**src/rtl/virtual_ow_pkg.sv**
```systemverilog
// Shared definitions for the emulated 1-Wire ROM layer: ROM command codes and FSM state encoding.
package virtual_ow_pkg;

  localparam logic [7:0] CMD_READ_ROM  = 8'h33;
  localparam logic [7:0] CMD_MATCH_ROM = 8'h55;
  localparam logic [7:0] CMD_SKIP_ROM  = 8'hCC;
  localparam logic [7:0] CMD_SEARCH    = 8'hF0;
  localparam logic [7:0] CMD_RESUME    = 8'hA5;
  localparam logic [7:0] CMD_OD_SKIP   = 8'h3C;
  localparam logic [7:0] CMD_OD_MATCH  = 8'h69;

  typedef enum logic [2:0] {
    ST_IDLE     = 3'd0,
    ST_CMD      = 3'd1,
    ST_READ_ROM = 3'd2,
    ST_MATCH    = 3'd3,
    ST_SRCH_BIT = 3'd4,
    ST_SRCH_CMP = 3'd5,
    ST_SRCH_DIR = 3'd6,
    ST_SELECTED = 3'd7
  } state_t;

endpackage

```
**src/rtl/virtual_ow_rom_layer.sv**
```systemverilog
// 1-Wire slave ROM-function layer: decodes ROM commands and emulates ROM_ID for read/match/search.
// Slot-driven: state advances one cycle after slotDone; txEn/txBit follow the registered state.
module virtual_ow_rom_layer
  import virtual_ow_pkg::*;
#(
  parameter logic [63:0] ROM_ID       = 64'h6A00_0000_1234_562D,
  parameter bit          EN_OVERDRIVE = 1'b1,
  parameter bit          EN_SEARCH    = 1'b1,
  parameter bit          EN_RESUME    = 1'b1
) (
  input  logic       clk,
  input  logic       rst,
  input  logic       busRst,
  input  logic       odBusRst,
  input  logic       slotDone,
  input  logic       rxBit,
  output logic       txEn,
  output logic       txBit,
  output logic       odMode,
  output logic       selected,
  output logic       romDone,
  output logic       resumeFlag,
  output logic [7:0] romCmd
);

  state_t      state_q, state_d;
  logic [5:0]  bit_cnt_q, bit_cnt_d;
  logic [7:0]  shift_q, shift_d;
  logic [7:0]  rom_cmd_q, rom_cmd_d;
  logic        disp_q, disp_d;
  logic        od_q, od_d;
  logic        sel_q, sel_d;
  logic        done_q, done_d;
  logic        rc_q, rc_d;
  logic        bus_reset;

  always_ff @(posedge clk) begin
    if (rst) begin
      state_q   <= ST_IDLE;
      bit_cnt_q <= 6'd0;
      shift_q   <= 8'h00;
      rom_cmd_q <= 8'h00;
      disp_q    <= 1'b0;
      od_q      <= 1'b0;
      sel_q     <= 1'b0;
      done_q    <= 1'b0;
      rc_q      <= 1'b0;
    end else begin
      state_q   <= state_d;
      bit_cnt_q <= bit_cnt_d;
      shift_q   <= shift_d;
      rom_cmd_q <= rom_cmd_d;
      disp_q    <= disp_d;
      od_q      <= od_d;
      sel_q     <= sel_d;
      done_q    <= done_d;
      rc_q      <= rc_d;
    end
  end

  // An overdrive-length reset only counts once the bus is already in overdrive.
  assign bus_reset = busRst | (odBusRst & od_q);

  always_comb begin
    state_d   = state_q;
    bit_cnt_d = bit_cnt_q;
    shift_d   = shift_q;
    rom_cmd_d = rom_cmd_q;
    disp_d    = disp_q;
    od_d      = od_q;
    sel_d     = sel_q;
    done_d    = 1'b0;
    rc_d      = rc_q;

    if (bus_reset) begin
      state_d   = ST_CMD;
      bit_cnt_d = 6'd0;
      sel_d     = 1'b0;
      disp_d    = 1'b0;
      if (busRst) od_d = 1'b0;
    end else begin
      case (state_q)
        ST_CMD: begin
          if (disp_q) begin
            disp_d    = 1'b0;
            bit_cnt_d = 6'd0;
            state_d   = ST_IDLE;
            case (rom_cmd_q)
              CMD_READ_ROM: begin
                state_d = ST_READ_ROM;
                rc_d    = 1'b0;
              end
              CMD_MATCH_ROM: state_d = ST_MATCH;
              CMD_SKIP_ROM: begin
                state_d = ST_SELECTED;
                rc_d    = 1'b0;
              end
              CMD_SEARCH: if (EN_SEARCH) state_d = ST_SRCH_BIT;
              CMD_RESUME: if (EN_RESUME && rc_q) state_d = ST_SELECTED;
              CMD_OD_SKIP: if (EN_OVERDRIVE) begin
                od_d    = 1'b1;
                rc_d    = 1'b0;
                state_d = ST_SELECTED;
              end
              CMD_OD_MATCH: if (EN_OVERDRIVE) begin
                od_d    = 1'b1;
                state_d = ST_MATCH;
              end
              default: state_d = ST_IDLE;
            endcase
          end else if (slotDone) begin
            shift_d   = {rxBit, shift_q[7:1]};
            bit_cnt_d = bit_cnt_q + 6'd1;
            if (bit_cnt_q == 6'd7) begin
              rom_cmd_d = {rxBit, shift_q[7:1]};
              disp_d    = 1'b1;
              bit_cnt_d = 6'd0;
            end
          end
        end
        ST_READ_ROM: if (slotDone) begin
          if (bit_cnt_q == 6'd63) state_d = ST_SELECTED;
          else bit_cnt_d = bit_cnt_q + 6'd1;
        end
        ST_MATCH: if (slotDone) begin
          if (rxBit != ROM_ID[bit_cnt_q]) begin
            state_d = ST_IDLE;
            rc_d    = 1'b0;
          end else if (bit_cnt_q == 6'd63) begin
            state_d = ST_SELECTED;
            rc_d    = 1'b1;
          end else begin
            bit_cnt_d = bit_cnt_q + 6'd1;
          end
        end
        ST_SRCH_BIT: if (slotDone) state_d = ST_SRCH_CMP;
        ST_SRCH_CMP: if (slotDone) state_d = ST_SRCH_DIR;
        ST_SRCH_DIR: if (slotDone) begin
          if (rxBit != ROM_ID[bit_cnt_q]) begin
            state_d = ST_IDLE;
            rc_d    = 1'b0;
          end else if (bit_cnt_q == 6'd63) begin
            state_d = ST_SELECTED;
            rc_d    = 1'b1;
          end else begin
            bit_cnt_d = bit_cnt_q + 6'd1;
            state_d   = ST_SRCH_BIT;
          end
        end
        default: ;
      endcase
    end

    if (state_d == ST_SELECTED && state_q != ST_SELECTED) begin
      sel_d  = 1'b1;
      done_d = 1'b1;
    end
  end

  always_comb begin
    txEn  = 1'b0;
    txBit = 1'b0;
    case (state_q)
      ST_READ_ROM, ST_SRCH_BIT: begin
        txEn  = 1'b1;
        txBit = ROM_ID[bit_cnt_q];
      end
      ST_SRCH_CMP: begin
        txEn  = 1'b1;
        txBit = ~ROM_ID[bit_cnt_q];
      end
      default: ;
    endcase
  end

  assign odMode     = od_q;
  assign selected   = sel_q;
  assign romDone    = done_q;
  assign resumeFlag = rc_q;
  assign romCmd     = rom_cmd_q;

endmodule

```
**config.mk**
```make
export PLATFORM = ihp-sg13g2
export DESIGN_NAME = virtual_ow_rom_layer
export DESIGN_NICKNAME = d
export VERILOG_FILES = /design/src/rtl/virtual_ow_pkg.sv /design/src/rtl/virtual_ow_rom_layer.sv
export SDC_FILE = /design/constraint.sdc
export NUM_CORES = 1
export LEC_CHECK = 0
export ABC_AREA = 1
export BUFFER_PORTS_ARGS = -buffer_cell sg13g2_buf_1
export CAP_MARGIN = 10
export CORE_MARGIN = 24
export CORE_UTILIZATION = 59
export CTS_CLUSTER_DIAMETER = 50
export DETAILED_ROUTE_END_ITERATION = 10
export MAX_ROUTING_LAYER = Metal4
export PLACE_DENSITY = 0.79
export SKIP_CTS_REPAIR_TIMING = 1
export SYNTH_ARGS = -nofsm -noshare
export SYNTH_HDL_FRONTEND = slang
export SYNTH_SLANG_ARGS = --single-unit
```
**constraint.sdc**
```tcl
create_clock -name clk -period 1.55 [get_ports clk]
set_clock_uncertainty 0.1 [all_clocks]
set_input_delay 0.0775 -clock clk [delete_from_list [all_inputs] [get_ports clk]]
set_output_delay 0.0775 -clock clk [all_outputs]
set_load 0.05 [all_outputs]
```
==> results of run 1 <==
## power by group
group | switching [uW] | internal [uW]
clock | 186 | 216
sequential | 10.1 | 1070
combinational | 89.6 | 48.0
total | 286 | 1330
## Yosys cell counts, types with 4 or more instances
master and number:
nor2b_1 6, dfrbpq_1 30, nand2b_1 4, nand2_2 9
nor2_1 25, nand2_1 66, inv_1 37, nor3_1 11
o21ai_1 24, nand3_1 22, nand4_1 6, a21oi_1 28
## per-layer routing
layer	part of all wire [%]	vias to the layer above	routed length, um
Metal1	-	1103	-
Metal3	45	44	3142
Metal2	51	896	3561
Metal5	0	-	0
Metal4	3.4	0	236
## metrics by stage
step / hold slack [ns] / worst slack, ns / std cells / power [uW] / area [um2]
2_1_floorplan: 0.03022 / 0.1553 / 318 / 1176 / 3788
5_1_grt: 0.06379 / -0.07871 / 377 / 1682 / 4353
3_5_place_dp: 0.1360 / 0.001197 / 358 / 1212 / 4086
4_1_cts: -0.08025 / -0.01449 / 369 / 1613 / 4228
6_report: 0.03806 / 0.04352 / 377 / 1615 / 4353
3_3_place_gp: 0.1352 / 0.07144 / 358 / 1210 / 4086
## state kept, by name, summed over array words and instances (netlist names), named ones only
name / count
odMode: 1
selected: 1
romDone: 1
bit_cnt_q: 6
resumeFlag: 1
romCmd: 8
shift_q: 7
disp_q: 1
state_q: 3
## final cells by class
class,instances,area (um2)
Timing Repair Buffer,52,419.1
Multi-Input combinational cell,213,1858
Inverter,41,239.5
Clock inverter,2,10.89
Sequential cell,30,1477
Tie cell,30,217.7
Fill cell,275,1232
Clock buffer,9,130.6
## worst min-delay path, stage by stage
cell and delay (ns):
buf_1 0.10, o21ai_1 0.11, a21oi_1 0.03
## cell families (layout without fill, tap and decap cells)
logic type,after synthesis,in the layout,synth area share [%]
other,1,30,0.2028
flip-flops,30,30,41.08
XOR/XNOR,2,2,0.8114
buffers and inverters,45,104,7.505
AO/OA/AOI/OAI,54,54,13.89
AND/OR/NAND/NOR,157,157,36.51
## layout by cell type (no fill, tap or decap), types with 4 or more instances in the layout
master    synthesis  routed
o21ai_1          24      24
dfrbpq_1         30      26
buf_1             3      46
nand4_1           6       6
dfrbpq_2          0       4
inv_1            37      38
nand2_2           9      12
nand2_1          66      63
a21oi_1          28      28
nor3_1           11       9
nor2b_1           6       6
nand3_1          22      22
buf_4             0      12
nand2b_1          4       4
tiehi             1      30
nor2_1           25      25
## how the worst max path moves through the flow
| stage | start | end | cells after the start |
|---|---|---|---|
| finish | state_q[0] | flop | 12 |
| global route | state_q[0] | flop | 14 |
| CTS | state_q[0] | flop | 13 |
| detailed placement | state_q[0] | flop | 13 |
| global placement | state_q[2] | flop | 14 |
| floorplan | state_q[0] | flop | 14 |
==> metrics.cfg, run 1 <==
[worst_setup_path]
critPathMaxStageDelay_ns=0.23
r2r_cells=12
cp_max_fo=8
worstPathRequired_ns=1.54
critPathCaptureType=flop
worstPathArrival_ns=1.50
cp_top_family=simple AND/OR/NAND/NOR gates
worst-path-buf-inv=2
r2r_slack_ns=0.04
startpoint_type=flop
crit_top_cell=nand2_1
worstPathCellList=inv_4 > nor3_2 > nand2_2 > a21oi_1 > nor2_2 > nand3b_1 > nand2_1 > buf_1 > nand2_1 > nand2_1 > nand2_1 > nand3_1
cpMaxStageDelayCell=dfrbpq_2
critPathKind=flop to flop
r2r_start=state_q[0]

[layout]
area_delta_synth_final_pct=21.65
final_util_pct=77.94
fin_nets=383
drive_above_1_share_pct=10.88
diodes=0

[floorplan]
dieArea_um2=15840
die_w_um=125.9
io_pins=20
rows=19
core-area_um2=5585
start_util_pct=64.07
die_h_um=125.9
n_tap_cell=0

[clocking]
root_buffer=buf_4
cts_htree_levels=3
cts_tree=done
clockBufferDepth=2
cts_sinks=30
clk_latency_ns=0.21
numCtsBuffers=9
path_clk_slew_ns=0.04

[sta]
fin_setup_tns_ns=0
worstMarginPinSlew_ns=0.2530
setup_viol=0
fmax_mhz=663.8
min_period_ns=1.506
slew_viol_final=0
drv_fanout=0
finalHoldViolations=0
relSlewSlack_pct=89.91
fin_crit_sh_pct=97.19
rsz0062_at_grt=true

[grt]
grt_overflow=0
grt_pass1_wl_um=11130
use_metal2_pct=15.08
top_usage_layer=Metal2
grt_use_metal3_pct=9.829
grt_max_degree=9
use_metal4_pct=0
grt_pass1_vias=1955
grt_use_total_pct=8.443
antenna_found_initial=0

[min_path]
min_from=rxBit
min_path_cells=3
min_path_type=input port to flop
hold_path_end=romCmd[7]

[drt]
postRouteAntennaNets=0
routedWlPerCell_um=18.41
vias=2043
wl_um=6941
drtIter0Drc=135
via_per_inst=5.419
drc=0
dr.pass1.iters=4

[pwr]
ir_worst_vdd_mv=3.557
power_density_nw_per_um2=371.1
p_leak_uw=0.09570

[outcome]
outcome=finished clean

[synth]
yosysUniqueCellTypes=26
ys_ff_latch=30
synth_top_area_share_pct=41.08
synth_top_cell_by_area=dfrbpq_1
synth.area.top_cells=dfrbpq_1 41%, nand2_1 13%, a21oi_1 7.1%, o21ai_1 6.1%, inv_1 5.6%
yosys_warnings=1
synth_cells=289
synth_area_um2=3578
synth_ff_type=dfrbpq_1
avgSynthCellArea_um2=12.38
yosysSeqAreaShare_pct=41.08

[placed_design]
gp_congestion=0.6193
hpwl_um=5468
port_buffers=19

[job]
drv_cap=0

(Power assumes the default switching activity.)
==> run 2, diff against run 1 <==
- HOLD_SLACK_MARGIN: unset -> 0.12
- PLACE_DENSITY: 0.79 -> unset
- PLACE_DENSITY_LB_ADDON: unset -> 0.12
==> run 2 against run 1 <==
- global-route usage is 0.44 points higher
- non-clock buffer count is 5 higher
- final area up 2.0%
- sequential share of layout area is 0.61 points lower
- die area did not move
- sequential cell count unchanged
==> metrics.cfg, run 2 (synthesized netlist as in run 1, its figures left out) <==
[worst_setup_path]
startpoint_type=flop
crit_top_cell=nand3_1
critPathMaxStageDelay_ns=0.20
worstPathArrival_ns=1.50
cpMaxStageDelayCell=dfrbpq_2
worstPathCellList=nand3_1 > nor2_2 > nand3_1 > buf_1 > inv_1 > nand4_1 > nand3_1 > nor2_1 > a21oi_1 > nand3_1 > buf_4 > o21ai_1
critPathKind=flop to flop
worstPathRequired_ns=1.53
critPathCaptureType=flop
cp_max_fo=4
r2r_slack_ns=0.03

[drt]
wl_um=7243
routedWlPerCell_um=18.96
drc=0
vias=2118
dr.pass1.iters=4
via_per_inst=5.545
drtIter0Drc=106
postRouteAntennaNets=0

[placed_design]
port_buffers=19
gp_congestion=0.6198
pre_cts_ws_ns=-0.03594
hpwl_um=5541
dp_cells=353

[layout]
drive_above_1_share_pct=13.61
layout_commonest_cell=nand2_1
final_cell_mix=59 x nand2_1, 47 x buf_1, 38 x inv_1
finalNonFillerCells=382
largest_reg_flops=8
final_util_pct=79.47
num-fill-cells=255
fin_nets=388
area_delta_synth_final_pct=24.04
diodes=0

[floorplan]
die_h_um=125.9
dieArea_um2=15840
rows=19
core-area_um2=5585
io_pins=20
die_w_um=125.9
start_util_pct=64.07
n_tap_cell=0

[grt]
grt_overflow=0
grt_max_degree=9
grt_use_total_pct=8.878
grt_pass1_vias=2014
grt_pass1_wl_um=11440
antenna_found_initial=0

[job]
drv_cap=0

[sta]
fin_setup_tns_ns=0
setup_viol=0
fin_crit_sh_pct=98.16
drv_fanout=0
min_period_ns=1.521
fmax_mhz=657.3
slew_viol_final=0
relSlewSlack_pct=90.29
worstMarginPinSlew_ns=0.2435
worst_slack_ns=0.02858
rsz0062_at_grt=true
finalHoldViolations=0

[pwr]
ir_worst_vdd_mv=6.246
power_density_nw_per_um2=366.4
p_total_uw=1626
p_leak_uw=0.09319

[clocking]
clockBufferDepth=2
path_clk_slew_ns=0.04
cts_sinks=30
clk_latency_ns=0.22
cts_htree_levels=3
cts_tree=done
numCtsBuffers=9
root_buffer=buf_4

[min_path]
min_path_type=input port to flop

[outcome]
outcome=finished clean

-- run 2: changes by cell type in the layout (fill, tap and decap cells not counted), sizes merged --
cell,before,now
buf,59,62
dlygate4sd3,2,4
-- run 2: power breakdown --
| group | switching [uW] | internal [uW] |
|---|---|---|
| Clock | 188 | 216 |
| Sequential | 9.33 | 1070 |
| Combinational | 94.0 | 52.8 |
| Total | 291 | 1330 |
-- run 2: cell type report --
| type | instances | area (um2) | share of cell area [%] |
|---|---|---|---|
| tie | 30 | 217.7 | 4.906 |
| timing repair buffer | 57 | 471.7 | 10.63 |
| sequential | 30 | 1479 | 33.32 |
| inverter | 41 | 239.5 | 5.397 |
| multi-input combinational | 213 | 1889 | 42.56 |
| clock buffer | 9 | 130.6 | 2.944 |
| clock inverter | 2 | 10.89 | 0.2453 |
-- run 2: metal layers --
layer / GRT usage (%) / routed length (um) / up-vias
Metal2: 16.70 / 3753 / 930
Metal3: 9.626 / 3103 / 73
Metal5: - / 0 / -
Metal1: - / - / 1115
Metal4: 0.08787 / 385 / 0
-- run 2: critical path, delay by kind of cell, from the launching register on --
family,cells,cell delay [ns]
and+or+nand+nor,7,0.73
buffers and inverters,3,0.26
DFF,1,0.20
AOI/OAI and AO/OA,2,0.12
-- run 2: per-stage QoR --
step,instance area [um2],hold slack (ns)
detailed placement,4042,0.1245
finish,4438,0.1002
CTS,4184,-0.1036
floorplan,3788,0.03022
global placement,4042,0.1215
global route,4438,0.1191
-- run 2: path summary, 6_finish.rpt --
path	start	to	cells after the start
max reg2reg	bit_cnt_q[1]	selected	12
max	bit_cnt_q[1]	selected	12
min	rst	romCmd[4]	4
min reg2reg	shift_q[1]	shift_q[1]	2
==> run 3, diff against run 2 <==
- CORE_UTILIZATION: 59 -> 64
- clock period: 1.55 -> 1.8 ns (I/O delays scaled with it)
==> run 3 against run 2 <==
- sequential cell count unchanged
- register-to-register slack better by 0.18 ns
- critical path type unchanged
- largest power group unchanged
- final area fell by 5.9%
- combinational power fell by 23%
- sequential power decreased by 14%
- via count decreased by 4.3%
- sequential share of layout area up 1.9 points
- first-iteration DRC count is 63% higher
- count of clock-buffer cells in the layout unchanged
==> metrics.cfg, run 3 (synthesized netlist as in run 1, its figures left out) <==
[drt]
dr.pass1.iters=4
vias=2027
postRouteAntennaNets=0
via_per_inst=5.662
drc=0
routedWlPerCell_um=19.34
wl_um=6923
drtIter0Drc=173

[floorplan]
die_h_um=122.8
core-area_um2=5343
die_w_um=122.8
n_tap_cell=0
dieArea_um2=15070
start_util_pct=66.96
rows=19
io_pins=20

[placed_design]
gp_congestion=0.5897
placed_area_um2=3970
hpwl_um=5440
port_buffers=19

[layout]
fin_nets=364
post-route-cell-area_um2=4177
largest_reg_flops=8
drive_above_1_share_pct=7.821
layout_commonest_cell=nand2_1
diodes=0
area_delta_synth_final_pct=16.73
final_cell_mix=66 x nand2_1, 39 x inv_1, 30 x dfrbpq_1, 30 x tiehi

[worst_setup_path]
r2r_cells=14
worstPathRequired_ns=1.80
critPathKind=flop to flop
startpoint_type=flop
r2r_slack_ns=0.21
critPathMaxStageDelay_ns=0.22
critPathCaptureType=flop
worstPathArrival_ns=1.59
cp_max_fo=8
worstPathCellList=inv_1 > nand3_1 > nand2_1 > nand2_1 > nand2b_1 > nor2_2 > nand3b_1 > nand2_1 > nand2_1 > nand2_1 > nand2_1 > nor2b_1 > nand2_1 > nand3_1
crit_top_cell=nand2_1
cpMaxStageDelayCell=dfrbpq_1

[grt]
antenna_found_initial=0
grt_pass1_vias=1945
grt_use_total_pct=8.894
grt_overflow=0
grt_max_degree=9
grt_pass1_wl_um=11120

[job]
drv_cap=0

[sta]
fin_crit_sh_pct=88.18
drv_fanout=0
min_period_ns=1.587
relSlewSlack_pct=89.14
finalHoldViolations=0
rsz0062_at_grt=false
fmax_mhz=630.1
setup_viol=0
fin_setup_tns_ns=0
slew_viol_final=0
worstMarginPinSlew_ns=0.2724

[pwr]
p_leak_uw=0.08862
ir_worst_vdd_mv=3.564
power_density_nw_per_um2=331.6

[clocking]
cts_sinks=30
cts_tree=done
clk_latency_ns=0.22
root_buffer=buf_4
path_clk_slew_ns=0.04
numCtsBuffers=9
cts_htree_levels=3
clockBufferDepth=2

[min_path]
min_path_type=input port to flop
min_path_cells=5

[outcome]
outcome=finished clean

-- run 3: cell count changes in the layout (fill, tap and decap cells not counted), sizes merged --
cell | before | now
buf | 62 | 38
-- run 3: path summary, 6_finish.rpt --
kind / from / endpoint
hold reg to reg: shift_q[1] / shift_q[1]
setup / recovery: state_q[2] / flop
setup reg to reg: state_q[2] / flop
hold / removal: odBusRst / flop
-- run 3: area by class of cell --
| class | instances | area (um2) |
|---|---|---|
| clock inverters | 2 | 10.89 |
| tie cells | 30 | 217.7 |
| repair buffers | 33 | 277.6 |
| flip-flops and latches | 30 | 1470 |
| clock buffers | 9 | 130.6 |
| fillers | 265 | 1167 |
| multi-input cells | 213 | 1833 |
| inverters | 41 | 237.7 |
-- run 3: worst max-delay path, delay by kind of cell, from the launching register on --
family / cells / cell delay, ns
and+or+nand+nor: 13 / 1.04
DFF: 1 / 0.22
buffers and inverters: 1 / 0.13
-- run 3: stage by stage --
stage                     util (%)  instances  hold slack, ns  setup WS [ns]  total power (uW)
after floorplan                  -        318         0.04272         0.4053              1013
after global placement       74.30        343          0.1308         0.2439              1037
after detailed placement     74.30        343          0.1366         0.2527              1039
after CTS                    76.94        354        -0.09966         0.2374              1386
after global routing         78.17        358          0.1544        0.07622              1433
final                        78.17        358          0.1457         0.2128              1385
-- run 3: where the power goes --
part	total (uW)	internal, uW	switching, uW
clock	347	186	161
combinational	113	37.3	75.4
sequential	925	916	8.65
-- run 3: layer usage --
| metal | wire length [um] | track usage (%) |
|---|---|---|
| Metal5 | 0 | - |
| Metal4 | 563 | 0.4507 |
| Metal3 | 2941 | 9.516 |
| Metal2 | 3418 | 16.53 |
